This design was run with modified .lib files in place of the original ASAP7 PDK's. Gate delays, capacitances and power were changed (see the excerpt below), so these are not the results of the original ASAP7. The PDK's .lef, .gds and wire RC files are unchanged.

<file path="config.mk">
export PLATFORM = asap7
export DESIGN_NAME = mult_req_sched
export DESIGN_NICKNAME = d
export VERILOG_FILES = /design/src/rtl/mult_req_sched.sv
export SDC_FILE = /design/constraint.sdc
export NUM_CORES = 1
export LEC_CHECK = 0
export BC_NLDM_LIB_FILES = /design/modified/asap7sc7p5t_AO_RVT_FF_nldm_211120.lib /design/modified/asap7sc7p5t_INVBUF_RVT_FF_nldm_220122.lib /design/modified/asap7sc7p5t_OA_RVT_FF_nldm_211120.lib /design/modified/asap7sc7p5t_SIMPLE_RVT_FF_nldm_211120.lib /design/modified/asap7sc7p5t_SEQ_RVT_FF_nldm_220123.lib
export BUFFER_PORTS_ARGS = -buffer_cell BUFx2_ASAP7_75t_R
export CORE_MARGIN = 0.75
export CORE_UTILIZATION = 50
export CORNER = BC
export DETAILED_ROUTE_END_ITERATION = 7
export PLACE_DENSITY = 0.85
export SYNTH_ARGS = -nofsm -noshare
export SYNTH_HDL_FRONTEND = slang
export SYNTH_SLANG_ARGS = --single-unit
</file>
<file path="constraint.sdc">
# times in ps, capacitances in fF
create_clock -name clk -period 160 [get_ports clk]
set_clock_uncertainty 20 [all_clocks]
set_input_delay 32 -clock clk [delete_from_list [all_inputs] [get_ports clk]]
set_output_delay 32 -clock clk [all_outputs]
set_load 2 [all_outputs]
</file>
<file path="src/rtl/mult_req_sched.sv">
// mult_req_sched
// Queues operand pairs in a small FIFO and hands them, one at a time, to an
// external multi-cycle shift-add multiplier. Products are presented on a
// valid/ready output port in the same order the pairs were pushed.
//
// Ports
//   clk, rst                 clock, synchronous active-high reset
//   in_valid/in_ready        operand pair handshake (in_a, in_b)
//   mul_start                one-cycle launch pulse to the multiplier
//   mul_a, mul_b             operands, stable from mul_start until mul_done
//   mul_done, mul_result     multiplier completion and product (mod 2^W)
//   out_valid/out_ready      product handshake (out_result)
//   done_cnt                 wrapping count of delivered products
//   err_spurious             sticky: mul_done seen outside WAIT
//
// state | meaning
// ------+------------------------------------------------------------
// IDLE  | no operation in flight; pops the FIFO head when occupancy > 0
// ISSUE | operands loaded, mul_start high for this single cycle
// WAIT  | waiting (unbounded) for mul_done, then captures the product
// HOLD  | out_valid high until the consumer takes out_result
module mult_req_sched #(
    parameter int W     = 32,
    parameter int DEPTH = 4
) (
    input  logic         clk,
    input  logic         rst,
    input  logic         in_valid,
    output logic         in_ready,
    input  logic [W-1:0] in_a,
    input  logic [W-1:0] in_b,
    output logic         mul_start,
    output logic [W-1:0] mul_a,
    output logic [W-1:0] mul_b,
    input  logic         mul_done,
    input  logic [W-1:0] mul_result,
    output logic         out_valid,
    input  logic         out_ready,
    output logic [W-1:0] out_result,
    output logic [15:0]  done_cnt,
    output logic         err_spurious
);

    localparam int PW = (DEPTH > 1) ? $clog2(DEPTH) : 1;
    localparam int OW = PW + 1;

    typedef enum logic [1:0] {
        IDLE  = 2'd0,
        ISSUE = 2'd1,
        WAIT  = 2'd2,
        HOLD  = 2'd3
    } state_t;

    state_t         state_q, state_d;

    logic [W-1:0]   fifo_a_q [DEPTH];
    logic [W-1:0]   fifo_b_q [DEPTH];
    logic [PW-1:0]  wr_ptr_q, wr_ptr_d;
    logic [PW-1:0]  rd_ptr_q, rd_ptr_d;
    logic [OW-1:0]  occ_q, occ_d;

    logic [W-1:0]   mul_a_q, mul_a_d;
    logic [W-1:0]   mul_b_q, mul_b_d;
    logic [W-1:0]   out_result_q, out_result_d;
    logic [15:0]    done_cnt_q, done_cnt_d;
    logic           err_q, err_d;

    logic           push;
    logic           pop;
    logic           capture;
    logic           deliver;

    // in_ready comes only from registered occupancy, so a pop from a full
    // FIFO frees a slot visible one cycle later, never combinationally.
    assign in_ready = (occ_q != OW'(DEPTH));
    assign push     = in_valid && in_ready;

    // FSM next-state and decoded controls. The pop decision also looks only
    // at registered occupancy, so a pair pushed into an empty FIFO is popped
    // on the following edge rather than the same one.
    always_comb begin
        state_d   = state_q;
        pop       = 1'b0;
        capture   = 1'b0;
        deliver   = 1'b0;
        mul_start = 1'b0;
        out_valid = 1'b0;
        case (state_q)
            IDLE: begin
                if (occ_q != '0) begin
                    pop     = 1'b1;
                    state_d = ISSUE;
                end
            end
            ISSUE: begin
                mul_start = 1'b1;
                state_d   = WAIT;
            end
            WAIT: begin
                if (mul_done) begin
                    capture = 1'b1;
                    state_d = HOLD;
                end
            end
            HOLD: begin
                out_valid = 1'b1;
                if (out_ready) begin
                    deliver = 1'b1;
                    state_d = IDLE;
                end
            end
            default: state_d = IDLE;
        endcase
    end

    // Datapath next-state.
    always_comb begin
        wr_ptr_d     = wr_ptr_q;
        rd_ptr_d     = rd_ptr_q;
        occ_d        = occ_q;
        mul_a_d      = mul_a_q;
        mul_b_d      = mul_b_q;
        out_result_d = out_result_q;
        done_cnt_d   = done_cnt_q;
        err_d        = err_q;

        if (push) begin
            wr_ptr_d = wr_ptr_q + PW'(1);
        end
        if (pop) begin
            rd_ptr_d = rd_ptr_q + PW'(1);
            mul_a_d  = fifo_a_q[rd_ptr_q];
            mul_b_d  = fifo_b_q[rd_ptr_q];
        end
        case ({push, pop})
            2'b10:   occ_d = occ_q + OW'(1);
            2'b01:   occ_d = occ_q - OW'(1);
            default: occ_d = occ_q;
        endcase

        if (capture) begin
            out_result_d = mul_result;
        end
        if (deliver) begin
            done_cnt_d = done_cnt_q + 16'd1;
        end
        // A completion that arrives outside WAIT carries no data we can trust.
        if (mul_done && (state_q != WAIT)) begin
            err_d = 1'b1;
        end
    end

    always_ff @(posedge clk) begin
        if (rst) begin
            state_q      <= IDLE;
            wr_ptr_q     <= '0;
            rd_ptr_q     <= '0;
            occ_q        <= '0;
            mul_a_q      <= '0;
            mul_b_q      <= '0;
            out_result_q <= '0;
            done_cnt_q   <= '0;
            err_q        <= 1'b0;
        end else begin
            state_q      <= state_d;
            wr_ptr_q     <= wr_ptr_d;
            rd_ptr_q     <= rd_ptr_d;
            occ_q        <= occ_d;
            mul_a_q      <= mul_a_d;
            mul_b_q      <= mul_b_d;
            out_result_q <= out_result_d;
            done_cnt_q   <= done_cnt_d;
            err_q        <= err_d;
        end
    end

    // FIFO storage needs no reset: entries are only read once written.
    always_ff @(posedge clk) begin
        if (push) begin
            fifo_a_q[wr_ptr_q] <= in_a;
            fifo_b_q[wr_ptr_q] <= in_b;
        end
    end

    assign mul_a        = mul_a_q;
    assign mul_b        = mul_b_q;
    assign out_result   = out_result_q;
    assign done_cnt     = done_cnt_q;
    assign err_spurious = err_q;

endmodule

</file>
<file path="asap7_excerpts/config.mk">
# Some lines of asap7/config.mk
# A value set with ?= is a default, which the design's own settings replace.
export DONT_USE_CELLS          = *x1p*_ASAP7* *xp*_ASAP7*
export DONT_USE_CELLS          += SDF* ICG*
export MIN_ROUTING_LAYER       ?= M2
export MIN_CLK_ROUTING_LAYER   ?= M4
export MAX_ROUTING_LAYER       ?= M7
</file>
<file path="asap7_excerpts/tech.lef">
# Some lines of asap7/lef/asap7_tech_1x_201209.lef
LAYER M2
  TYPE ROUTING ;
  DIRECTION HORIZONTAL ;
  WIDTH 0.018 ;
  PITCH 0.045 0.036 ;
END M2
LAYER M3
  TYPE ROUTING ;
  DIRECTION VERTICAL ;
  PITCH 0.036 ;
  WIDTH 0.018 ;
END M3
LAYER M4
  TYPE ROUTING ;
  DIRECTION HORIZONTAL ;
  PITCH 0.048 ;
  WIDTH 0.024 ;
END M4
LAYER M5
  TYPE ROUTING ;
  DIRECTION VERTICAL ;
  PITCH 0.048 ;
  WIDTH 0.024 ;
END M5
LAYER M6
  TYPE ROUTING ;
  DIRECTION HORIZONTAL ;
  PITCH 0.064 ;
  WIDTH 0.032 ;
END M6
LAYER M7
  TYPE ROUTING ;
  DIRECTION VERTICAL ;
  PITCH 0.064 ;
  WIDTH 0.032 ;
  TYPE ROUTING ;
  DIRECTION VERTICAL ;
END M7
# Some lines of asap7/lef/asap7sc7p5t_28_R_1x_220121a.lef
SITE asap7sc7p5t
  CLASS CORE ;
  SIZE 0.054 BY 0.270 ;
END asap7sc7p5t
</file>
<file path="asap7_excerpts/setRC.tcl">
# Some lines of asap7/setRC.tcl
# Resistance in kohm and capacitance in fF, per um of wire. Final timing uses extracted values instead.
set_layer_rc -layer M2 -resistance 4.62311E-02 -capacitance 1.84542E-01
set_layer_rc -layer M3 -resistance 3.63251E-02 -capacitance 1.53955E-01
set_layer_rc -layer M4 -resistance 2.03083E-02 -capacitance 1.89434E-01
set_layer_rc -layer M5 -resistance 1.93005E-02 -capacitance 1.71593E-01
set_layer_rc -layer M6 -resistance 1.18619E-02 -capacitance 1.76146E-01
set_layer_rc -layer M7 -resistance 1.25311E-02 -capacitance 1.47030E-01
set_wire_rc -signal -resistance 3.23151E-02 -capacitance 1.73323E-01
set_wire_rc -clock -resistance 5.13971E-02 -capacitance 1.44549E-01
</file>
<file path="asap7_excerpts/modified/cells.lib">
/* modified .lib (not the original values) */
/* An excerpt, not the whole library; the values are the modified ones that the flow read. It holds,
   for a selection of cell families, the type with the most total area after synthesis. Some cells
   of the worst setup path after layout are included. Some of that path's arcs have their delay
   table, with only the index points near the path's slews and loads. Further tables are examples,
   with their first few index points only. Units and nominal conditions, the same in each file, are
   given once. Other cells, attributes and tables are omitted. */
/* /design/modified/asap7sc7p5t_AO_RVT_FF_nldm_211120.lib (modified) */
library (asap7sc7p5t_AO_RVT_FF_nldm_211120) {
  delay_model : table_lookup;
  capacitive_load_unit (1,ff);
  leakage_power_unit : "1pW";
  time_unit : "1ps";
  voltage_unit : "1V";
  nom_voltage : 0.77;
  lu_table_template (delay_template_7x7_x1) {
    variable_1 : input_net_transition;
    variable_2 : total_output_net_capacitance;
  }
  power_lut_template (power_template_7x7_x1) {
    variable_1 : input_transition_time;
    variable_2 : total_output_net_capacitance;
  }
  cell (AO21x1_ASAP7_75t_R) {
    area : 0.08748;
    leakage_power () {
      value : 85.2957;
    }
    pin (Y) {
      direction : output;
      function : "(A1 * A2) + (B)";
      max_capacitance : 46.08;
      timing () {
        related_pin : "A2";
        timing_sense : positive_unate;
        timing_type : combinational;
        cell_rise (delay_template_7x7_x1) {
          index_1 ("20, 40");
          index_2 ("0.72, 1.44, 2.88");
          values ( \
            "8.76882, 10.0464, 12.3012", \
            "10.2535, 11.5237, 13.8122" \
          );
        }
      }
      internal_power () {
        related_pin : "B";
        when : "(!A1 * !A2)";
        rise_power (power_template_7x7_x1) {
          index_1 ("5, 10, 20");
          index_2 ("0.72, 1.44");
          values ( \
            "0.149476, 0.156508", \
            "0.142298, 0.148085", \
            "0.138096, 0.143341" \
          );
        }
      }
    }
    pin (A1) {
      direction : input;
      capacitance : 0.613808;
    }
    pin (A2) {
      direction : input;
      capacitance : 0.627831;
    }
    pin (B) {
      direction : input;
      capacitance : 0.628118;
    }
  }
}
/* /design/modified/asap7sc7p5t_INVBUF_RVT_FF_nldm_220122.lib (modified) */
library (asap7sc7p5t_INVBUF_RVT_FF_nldm_211120) {
  lu_table_template (delay_template_7x7_x1) {
    variable_1 : input_net_transition;
    variable_2 : total_output_net_capacitance;
  }
  cell (BUFx12f_ASAP7_75t_R) {
    area : 0.26244;
    pin (Y) {
      direction : output;
      function : "A";
      max_capacitance : 368.64;
      timing () {
        related_pin : "A";
        timing_sense : positive_unate;
        timing_type : combinational;
        cell_rise (delay_template_7x7_x1) {
          index_1 ("10, 20");
          index_2 ("23.04, 46.08");
          values ( \
            "10.8309, 14.2854", \
            "12.3196, 15.7817" \
          );
        }
      }
    }
    pin (A) {
      direction : input;
      capacitance : 3.46033;
    }
  }
  cell (BUFx2_ASAP7_75t_R) {
    area : 0.0729;
    leakage_power () {
      value : 102.635;
    }
    pin (Y) {
      direction : output;
      function : "A";
      max_capacitance : 92.16;
    }
    pin (A) {
      direction : input;
      capacitance : 0.767466;
    }
  }
  cell (BUFx3_ASAP7_75t_R) {
    area : 0.08748;
    pin (Y) {
      direction : output;
      function : "A";
      max_capacitance : 92.16;
      timing () {
        related_pin : "A";
        timing_sense : positive_unate;
        timing_type : combinational;
        cell_fall (delay_template_7x7_x1) {
          index_1 ("10, 20");
          index_2 ("2.88, 5.76, 11.52");
          values ( \
            "9.08647, 10.6851, 13.5169", \
            "10.904, 12.5056, 15.345" \
          );
        }
      }
    }
    pin (A) {
      direction : input;
      capacitance : 0.922372;
    }
  }
  cell (BUFx4f_ASAP7_75t_R) {
    area : 0.11664;
    pin (Y) {
      direction : output;
      function : "A";
      max_capacitance : 184.32;
      timing () {
        related_pin : "A";
        timing_sense : positive_unate;
        timing_type : combinational;
        cell_fall (delay_template_7x7_x1) {
          index_1 ("5, 10, 20");
          index_2 ("2.88, 5.76");
          values ( \
            "7.56327, 8.85366", \
            "8.55813, 9.8517", \
            "10.3638, 11.6315" \
          );
        }
      }
    }
    pin (A) {
      direction : input;
      capacitance : 1.44963;
    }
  }
  cell (INVx1_ASAP7_75t_R) {
    area : 0.04374;
    leakage_power () {
      value : 49.5766;
    }
    pin (Y) {
      direction : output;
      function : "!A";
      max_capacitance : 46.08;
      timing () {
        related_pin : "A";
        timing_sense : negative_unate;
        timing_type : combinational;
        cell_rise (delay_template_7x7_x1) {
          index_1 ("5, 10");
          index_2 ("0.72, 1.44");
          values ( \
            "2.77995, 3.83699", \
            "3.57106, 4.7371" \
          );
        }
      }
    }
    pin (A) {
      direction : input;
      capacitance : 0.642693;
    }
  }
}
/* /design/modified/asap7sc7p5t_OA_RVT_FF_nldm_211120.lib (modified) */
library (asap7sc7p5t_OA_RVT_FF_nldm_211120) {
  lu_table_template (delay_template_7x7_x1) {
    variable_1 : input_net_transition;
    variable_2 : total_output_net_capacitance;
  }
  power_lut_template (power_template_7x7_x1) {
    variable_1 : input_transition_time;
    variable_2 : total_output_net_capacitance;
  }
  cell (OA211x2_ASAP7_75t_R) {
    area : 0.11664;
    leakage_power () {
      value : 228.53;
    }
    pin (Y) {
      direction : output;
      function : "(A1 * B * C) + (A2 * B * C)";
      max_capacitance : 92.16;
      timing () {
        related_pin : "A2";
        timing_sense : positive_unate;
        timing_type : combinational;
        cell_fall (delay_template_7x7_x1) {
          index_1 ("5, 10");
          index_2 ("2.88, 5.76");
          values ( \
            "20.2979, 23.9799", \
            "21.3383, 25.0252" \
          );
        }
      }
      internal_power () {
        related_pin : "C";
        when : "(!A1 * A2 * B)";
        rise_power (power_template_7x7_x1) {
          index_1 ("5, 10");
          index_2 ("1.44, 2.88, 5.76");
          values ( \
            "0.215265, 0.220893, 0.229554", \
            "0.213269, 0.218706, 0.227442" \
          );
        }
      }
    }
    pin (A1) {
      direction : input;
      capacitance : 0.487049;
    }
    pin (A2) {
      direction : input;
      capacitance : 0.513377;
    }
    pin (B) {
      direction : input;
      capacitance : 0.393315;
    }
    pin (C) {
      direction : input;
      capacitance : 0.402535;
    }
  }
}
/* /design/modified/asap7sc7p5t_SIMPLE_RVT_FF_nldm_211120.lib (modified) */
library (asap7sc7p5t_SIMPLE_RVT_FF_nldm_250407) {
  lu_table_template (delay_template_7x7) {
    variable_1 : input_net_transition;
    variable_2 : total_output_net_capacitance;
  }
  cell (AND3x1_ASAP7_75t_R) {
    area : 0.08748;
    cell_leakage_power : 108.975;
    leakage_power () {
      value : 108.975;
    }
    pin (Y) {
      direction : output;
      function : "(A * B * C)";
      max_capacitance : 46.08;
      timing () {
        related_pin : "A";
        timing_sense : positive_unate;
        timing_type : combinational;
        cell_rise (delay_template_7x7) {
          index_1 ("5, 10, 20");
          index_2 ("0.72, 1.44");
          values ( \
            "14.7516, 17.1492", \
            "15.9277, 18.3119", \
            "18.2589, 20.6556" \
          );
        }
      }
    }
    pin (A) {
      direction : input;
      capacitance : 0.783986;
    }
    pin (B) {
      direction : input;
      capacitance : 0.734936;
    }
    pin (C) {
      direction : input;
      capacitance : 0.7745;
    }
  }
  cell (NAND2x1_ASAP7_75t_R) {
    area : 0.08748;
    cell_leakage_power : 110.995;
    leakage_power () {
      value : 110.995;
    }
    pin (Y) {
      direction : output;
      function : "(!A) + (!B)";
      max_capacitance : 46.08;
    }
    pin (A) {
      direction : input;
      capacitance : 1.08977;
    }
    pin (B) {
      direction : input;
      capacitance : 1.09136;
    }
  }
  cell (NAND2x2_ASAP7_75t_R) {
    area : 0.1458;
    pin (Y) {
      direction : output;
      function : "(!A) + (!B)";
      max_capacitance : 92.16;
      timing () {
        related_pin : "A";
        timing_sense : negative_unate;
        timing_type : combinational;
        cell_rise (delay_template_7x7) {
          index_1 ("5, 10");
          index_2 ("2.88, 5.76, 11.52");
          values ( \
            "5.05433, 7.09088, 11.095", \
            "5.91682, 7.96635, 11.9828" \
          );
        }
      }
    }
    pin (A) {
      direction : input;
      capacitance : 2.12008;
    }
    pin (B) {
      direction : input;
      capacitance : 2.24398;
    }
  }
  cell (NOR2x1_ASAP7_75t_R) {
    area : 0.08748;
    cell_leakage_power : 73.3966;
    leakage_power () {
      value : 73.3966;
    }
    pin (Y) {
      direction : output;
      function : "(!A * !B)";
      max_capacitance : 46.08;
      timing () {
        related_pin : "A";
        timing_sense : negative_unate;
        timing_type : combinational;
        cell_rise (delay_template_7x7) {
          index_1 ("5, 10");
          index_2 ("0.72, 1.44");
          values ( \
            "6.10934, 7.81028", \
            "7.20671, 8.96194" \
          );
        }
      }
    }
    pin (A) {
      direction : input;
      capacitance : 0.969602;
    }
    pin (B) {
      direction : input;
      capacitance : 0.982729;
    }
  }
  cell (OR3x1_ASAP7_75t_R) {
    area : 0.08748;
    cell_leakage_power : 136.877;
    leakage_power () {
      value : 136.877;
    }
    pin (Y) {
      direction : output;
      function : "(A) + (B) + (C)";
      max_capacitance : 46.08;
      timing () {
        related_pin : "A";
        timing_sense : positive_unate;
        timing_type : combinational;
        cell_rise (delay_template_7x7) {
          index_1 ("5, 10, 20");
          index_2 ("0.72, 1.44");
          values ( \
            "7.28944, 8.80825", \
            "8.31631, 9.83704", \
            "9.71893, 11.2616" \
          );
        }
      }
    }
    pin (A) {
      direction : input;
      capacitance : 0.869414;
    }
    pin (B) {
      direction : input;
      capacitance : 0.815539;
    }
    pin (C) {
      direction : input;
      capacitance : 0.859536;
    }
  }
  cell (XNOR2x2_ASAP7_75t_R) {
    area : 0.16038;
    cell_leakage_power : 324.167;
    leakage_power () {
      value : 324.167;
    }
    pin (Y) {
      direction : output;
      function : "(A * B) + (!A * !B)";
      max_capacitance : 92.16;
      timing () {
        related_pin : "A";
        timing_sense : non_unate;
        timing_type : combinational;
        cell_rise (delay_template_7x7) {
          index_1 ("5, 10, 20");
          index_2 ("1.44, 2.88, 5.76");
          values ( \
            "18.6618, 20.7024, 24.3662", \
            "19.7016, 21.7472, 25.4072", \
            "21.5216, 23.5645, 27.234" \
          );
        }
      }
    }
    pin (A) {
      direction : input;
      capacitance : 1.3528;
    }
    pin (B) {
      direction : input;
      capacitance : 1.26792;
    }
  }
}
/* /design/modified/asap7sc7p5t_SEQ_RVT_FF_nldm_220123.lib (modified) */
library (asap7sc7p5t_SEQ_RVT_FF_nldm_220123) {
  lu_table_template (delay_template_7x7) {
    variable_1 : input_net_transition;
    variable_2 : total_output_net_capacitance;
  }
  power_lut_template (passive_power_template_7x1) {
    variable_1 : input_transition_time;
  }
  cell (DFFHQNx1_ASAP7_75t_R) {
    area : 0.2916;
    leakage_power () {
      value : 207.963;
    }
    pin (QN) {
      direction : output;
      function : "IQN";
      max_capacitance : 46.08;
    }
    pin (CLK) {
      direction : input;
      capacitance : 0.454149;
      internal_power () {
        when : "(!D * !QN)";
        fall_power (passive_power_template_7x1) {
          index_1 ("5, 10, 20");
          values ( \
            "0.671543, 0.666122, 0.661298" \
          );
        }
      }
    }
    pin (D) {
      direction : input;
      capacitance : 0.540574;
    }
    ff (IQN,IQNN) {
      clocked_on : "CLK";
      next_state : "!D";
    }
  }
  cell (DFFHQNx2_ASAP7_75t_R) {
    area : 0.30618;
    pin (QN) {
      direction : output;
      function : "IQN";
      max_capacitance : 92.16;
      timing () {
        related_pin : "CLK";
        timing_sense : non_unate;
        timing_type : rising_edge;
        cell_fall (delay_template_7x7) {
          index_1 ("5, 10, 20");
          index_2 ("1.44, 2.88, 5.76");
          values ( \
            "31.9266, 35.1955, 40.4131", \
            "33.163, 36.4298, 41.649", \
            "35.3504, 38.6166, 43.8352" \
          );
        }
      }
    }
    pin (CLK) {
      direction : input;
      capacitance : 0.454104;
    }
    pin (D) {
      direction : input;
      capacitance : 0.540751;
    }
    ff (IQN,IQNN) {
      clocked_on : "CLK";
      next_state : "!D";
    }
  }
}
</file>
The following results are with the modified .lib, not the original.
Use of the excerpt's cells after synthesis
{ "synth_cell_usage": {"columns": ["cell", "n", "area_um2"], "rows": [
  ["DFFHQNx1", 378, 110.225],
  ["OA211x2", 208, 24.261],
  ["AO21x1", 261, 22.832],
  ["NAND2x1", 168, 14.697],
  ["AND3x1", 137, 11.985],
  ["INVx1", 249, 10.891],
  ["BUFx2", 148, 10.789],
  ["OR3x1", 52, 4.549],
  ["BUFx3", 11, 0.962],
  ["NOR2x1", 9, 0.787],
  ["XNOR2x2", 2, 0.321],
  ["other types (23)", 258, 28.766],
  ["all cells", 1881, 241.066]
]} }

Worst setup path after layout, arc by arc
Extracted parasitics: loads include the wires, and delays are computed at the effective capacitance, not at the whole load.
{ "layout_launch": {"kind": "register to register", "launch_clk_at_ps": 42.9} }
{ "layout_path_arcs": {"columns": ["cell", "pins", "edge_in_out", "input_wire_delay_ps", "in_slew_ps", "load_cap_fF", "cell_delay_ps", "out_arrival_ps"], "rows": [
  ["DFFHQNx2", "CLK to QN", "rise to fall", 0.0, 9.8, 2.02, 34.4, 77.3],
  ["BUFx3", "A to Y", "fall to fall", 0.1, 14.5, 3.28, 10.0, 87.4],
  ["BUFx4f", "A to Y", "fall to fall", 0.2, 5.5, 4.67, 8.2, 95.8],
  ["OA211x2", "A2 to Y", "fall to fall", 0.6, 6.2, 4.46, 22.4, 118.8],
  ["BUFx6f", "A to Y", "fall to fall", 0.5, 15.9, 5.64, 9.7, 129.0],
  ["BUFx12f", "A to Y", "fall to fall", 0.4, 5.3, 11.25, 7.7, 137.0],
  ["NAND2x2", "A to Y", "fall to rise", 1.1, 6.9, 9.26, 9.3, 147.4],
  ["BUFx12f", "A to Y", "rise to rise", 1.0, 18.2, 29.71, 9.8, 158.2],
  ["AO21x1", "A2 to Y", "rise to rise", 10.6, 34.5, 0.67, 9.7, 178.6]
]} }
{ "layout_path_end": {"t_arrival_ps": 178.6, "required_ps": 171.0, "setup_slack_ps": -7.6} }

The following results are with the modified .lib, not the original.
==> reports/metrics.json <==
{
  "place.gp.congestion": {"value": 0.543},
  "ys_warn_count": {"value": 1},
  "dp_hpwl": {"value": 3.53, "unit": "mm"},
  "clkLatencyLatePin": {"value": 45, "unit": "ps"},
  "pin_count": {"value": 217},
  "clock-sinks": {"value": 378},
  "synth_flop_cell": {"value": "DFFHQNx1"},
  "worst-r2r-cell-count": {"value": 8},
  "first_global_vias": {"value": 18200},
  "post_synthesis_sequential_area_ratio": {"value": 0.457},
  "dieArea": {"value": 550, "unit": "um2"},
  "synth.largest_area_cell": {"value": "DFFHQNx1"},
  "finalMaxSlewViolations": {"value": 0},
  "synth_cells": {"value": 1881},
  "min_from": {"value": "in_b[9]"},
  "worstSetupEndpointType": {"value": "register"},
  "final.setup.worst_slack": {"value": -7.59, "unit": "ps"},
  "slowest_cell_on_the_critical_path": {"value": "DFFHQNx2"},
  "synth_area": {"value": 241, "unit": "um2"},
  "fp.coreArea": {"value": 479, "unit": "um2"},
  "cellPowerDensity": {"value": 47400, "unit": "nW/um2"},
  "cpMostUsedCell": {"value": "BUFx12f"},
  "worstPathArrival": {"value": 179, "unit": "ps"},
  "synthMostInstantiatedCell": {"value": "DFFHQNx1"},
  "route.detailed.wl_per_inst": {"value": 2.27, "unit": "um"},
  "share_of_the_clock_period_used_by_the_worst_path_after_layout": {"value": 1.05},
  "drt_pre_antenna_iters": {"value": 4},
  "starting_drt_drc_count": {"value": 507},
  "grt_overflow_total": {"value": 0},
  "critical_path.max_stage_delay": {"value": 34, "unit": "ps"},
  "antenna_violating_nets_post_route": {"value": 0},
  "post_route_cells_drive_above_1_share": {"value": 0.446},
  "totalPowerFinal": {"value": 14.6, "unit": "mW"},
  "async_flop_share": {"value": 0},
  "final-setup-viol-count": {"value": 60},
  "num_antenna_cells": {"value": 0},
  "die_height": {"value": 23.5, "unit": "um"},
  "tritoncts_clock_tree": {"value": "done"},
  "synth_top_area_share": {"value": 0.457},
  "htree_num_levels": {"value": 1},
  "syn_nets": {"value": 1982},
  "setup.worst_path.start_class": {"value": "register"},
  "clockBufferDepth": {"value": 3},
  "hold_end": {"value": "fifo_b_q[0][9]"},
  "setup_repair_after_global_routing_missed_its_margin": {"value": "true"},
  "grt_usage": {"value": 0.123},
  "reg2reg_from": {"value": "occ_q[2]"},
  "hold_path_class": {"value": "input pin to register"},
  "timing.slew.headroom": {"value": 0.548},
  "failed_checks": {"value": "setup timing"},
  "cp_data_required_time": {"value": 171, "unit": "ps"},
  "synth_seq_cells": {"value": 378},
  "worstSetupPathType": {"value": "register to register"},
  "fin_setup_tns": {"value": -121, "unit": "ps"},
  "die_w": {"value": 23.5, "unit": "um"},
  "clk_pin_slew": {"value": 15, "unit": "ps"},
  "final.min_clock_period": {"value": 168, "unit": "ps"},
  "r2r_slack": {"value": -8, "unit": "ps"},
  "worst_ir_drop_vdd": {"value": 30800, "unit": "uV"},
  "hold_viol_final": {"value": 0},
  "netlist_top_cells_area": {"value": "DFFHQNx1, OA211x2, AO21x1"},
  "num_vias": {"value": 20100},
  "port_buffers": {"value": 216},
  "layout.core_utilization": {"value": 0.643},
  "synthesis.area_per_instance": {"value": 0.128, "unit": "um2"},
  "timing.critical_path.cells": {"value": "BUFx3, BUFx4f, OA211x2, BUFx6f, BUFx12f, NAND2x2, BUFx12f, AO21x1"},
  "yosysUniqueCellTypes": {"value": 34},
  "cts_made_buffers": {"value": 17},
  "p_leak": {"value": 282, "unit": "nW"},
  "cells_on_worst_hold_path": {"value": 6},
  "fmax": {"value": 5970, "unit": "MHz"},
  "grt_pass1_wl": {"value": 9.10, "unit": "mm"},
  "max-cap-violations": {"value": 0},
  "placed_cells": {"value": 2199},
  "reg2reg_to": {"value": "fifo_a_q[2][0]"},
  "final_layout_net_count": {"value": 2609},
  "cts_root_buffer": {"value": "BUFx8"},
  "detail_route.wirelength": {"value": 6.07, "unit": "mm"},
  "synth_commonest_cells": {"value": "DFFHQNx1, AO21x1, INVx1, OA211x2, NAND2x1"},
  "drc": {"value": 0},
  "run_status": {"value": "complete, but fails checks"},
  "timing.critical_path.fanout_max": {"value": 32},
  "floorplan.initialDensity": {"value": 0.503},
  "area.growth.synth_to_final": {"value": 27.8, "unit": "%"},
  "tightestPinTransition": {"value": 144, "unit": "ps"},
  "routed_via_density": {"value": 7.49},
  "placement_rows": {"value": 81},
  "finalNonFillerCells": {"value": 2679},
  "grt_start_max_net_pins": {"value": 69}
}
[metrics by stage]
step	cell area (um2)	hold slack, ps	setup slack (ps)
5_1_grt	308	1.53	-9.63
2_1_floorplan	241	8.04	0.379
3_3_place_gp	263	8.52	0.817
4_1_cts	298	0.373	-4.22
3_5_place_dp	263	8.53	-0.712
6_report	308	0.609	-7.59
[repair_timing]
item                       4_1_cts  5_1_grt
setup endpoints to repair        4      124
resized for setup                8       75
hold buffers                   383        5
setup buffers                    8       44
hold endpoints to repair       303        6
pin swaps                        3       65
gates cloned                     0       14
[state kept, by name (all words and copies together), names as in the netlist, 3 cells and up]
| signal | cells |
|---|---|
| occ_q | 3 |
| out_result | 32 |
| mul_b | 32 |
| done_cnt | 16 |
| fifo_a_q | 128 |
| fifo_b_q | 128 |
| mul_a | 32 |
[report_power, final]
part	switching (mW)	internal (mW)
registers	0.486	4.88
clock network	1.20	1.41
logic	2.75	3.89
total	4.43	10.2
[cells in the final DEF (no fill, tap or decap), types with 11 or more instances in the layout]
| cell | synthesis | routed |
|---|---|---|
| BUFx12f | 0 | 18 |
| BUFx2 | 148 | 599 |
| AND2x2 | 30 | 11 |
| AND3x1 | 137 | 137 |
| OA21x2 | 52 | 52 |
| AO21x1 | 261 | 261 |
| OA211x2 | 208 | 208 |
| DFFHQNx1 | 378 | 371 |
| AND2x4 | 1 | 20 |
| BUFx4f | 0 | 14 |
| INVx1 | 249 | 250 |
| AOI21x1 | 130 | 130 |
| BUFx3 | 11 | 88 |
| BUFx6f | 0 | 42 |
| NAND2x1 | 168 | 165 |
| BUFx16f | 0 | 14 |
| OR3x1 | 52 | 52 |
[cell type report]
cell class / instances / area [um2]
flip-flops and latches: 378 / 110
clock buffers: 20 / 5.34
clock inverters: 8 / 1.39
inverters: 251 / 11.1
repair buffers: 767 / 65.6
well taps: 162 / 4.72
fillers: 2022 / 171
multi-input cells: 1093 / 110
[metal layers]
metal | vias to the layer above | routed length (um) | track usage | part of all wire
M1 | 7597 | - | - | -
M2 | 10800 | 2030 | 0.282 | 0.33
M3 | 1564 | 3130 | 0.269 | 0.51
M4 | 123 | 805 | 0.0261 | 0.13
M5 | 0 | 107 | 0.0158 | 0.018
M6 | 0 | 0 | 0 | 0
M7 | - | 0 | 0 | 0
[cells by family (layout without fill, tap and decap cells)]
kind of cell | Yosys count | count (layout) | share of synthesized area
AOI/OAI and AO/OA | 662 | 662 | 0.286
and+or+nand+nor | 428 | 428 | 0.160
buffers and inverters | 410 | 1046 | 0.0947
DFF | 378 | 378 | 0.457
xor gates and xnor gates | 3 | 3 | 0.00200
[worst max-delay path by stage]
| stage | slack, ps | cells after the start | start | endpoint |
|---|---|---|---|---|
| global placement | 0.8 | 6 | occ_q[1] | fifo_b_q[1][21] |
| floorplan | 0.4 | 5 | state_q[1] | done_cnt[14] |
| CTS | -4 | 3 | occ_q[2] | in_ready |
| global route | -10 | 4 | wr_ptr_q[1] | fifo_b_q[0][18] |
| detailed placement | -0.7 | 7 | occ_q[1] | fifo_a_q[3][29] |
| finish | -8 | 8 | occ_q[2] | fifo_a_q[2][0] |
[worst max-delay path, delay by kind of cell, from the launching register on]
kind | cells | cell delay, ps
AND/OR/NAND/NOR | 1 | 9
AO/OA/AOI/OAI | 2 | 32
buffers and inverters | 5 | 45
flip-flops | 1 | 34
Note: power is estimated with default switching activity, not from simulation.
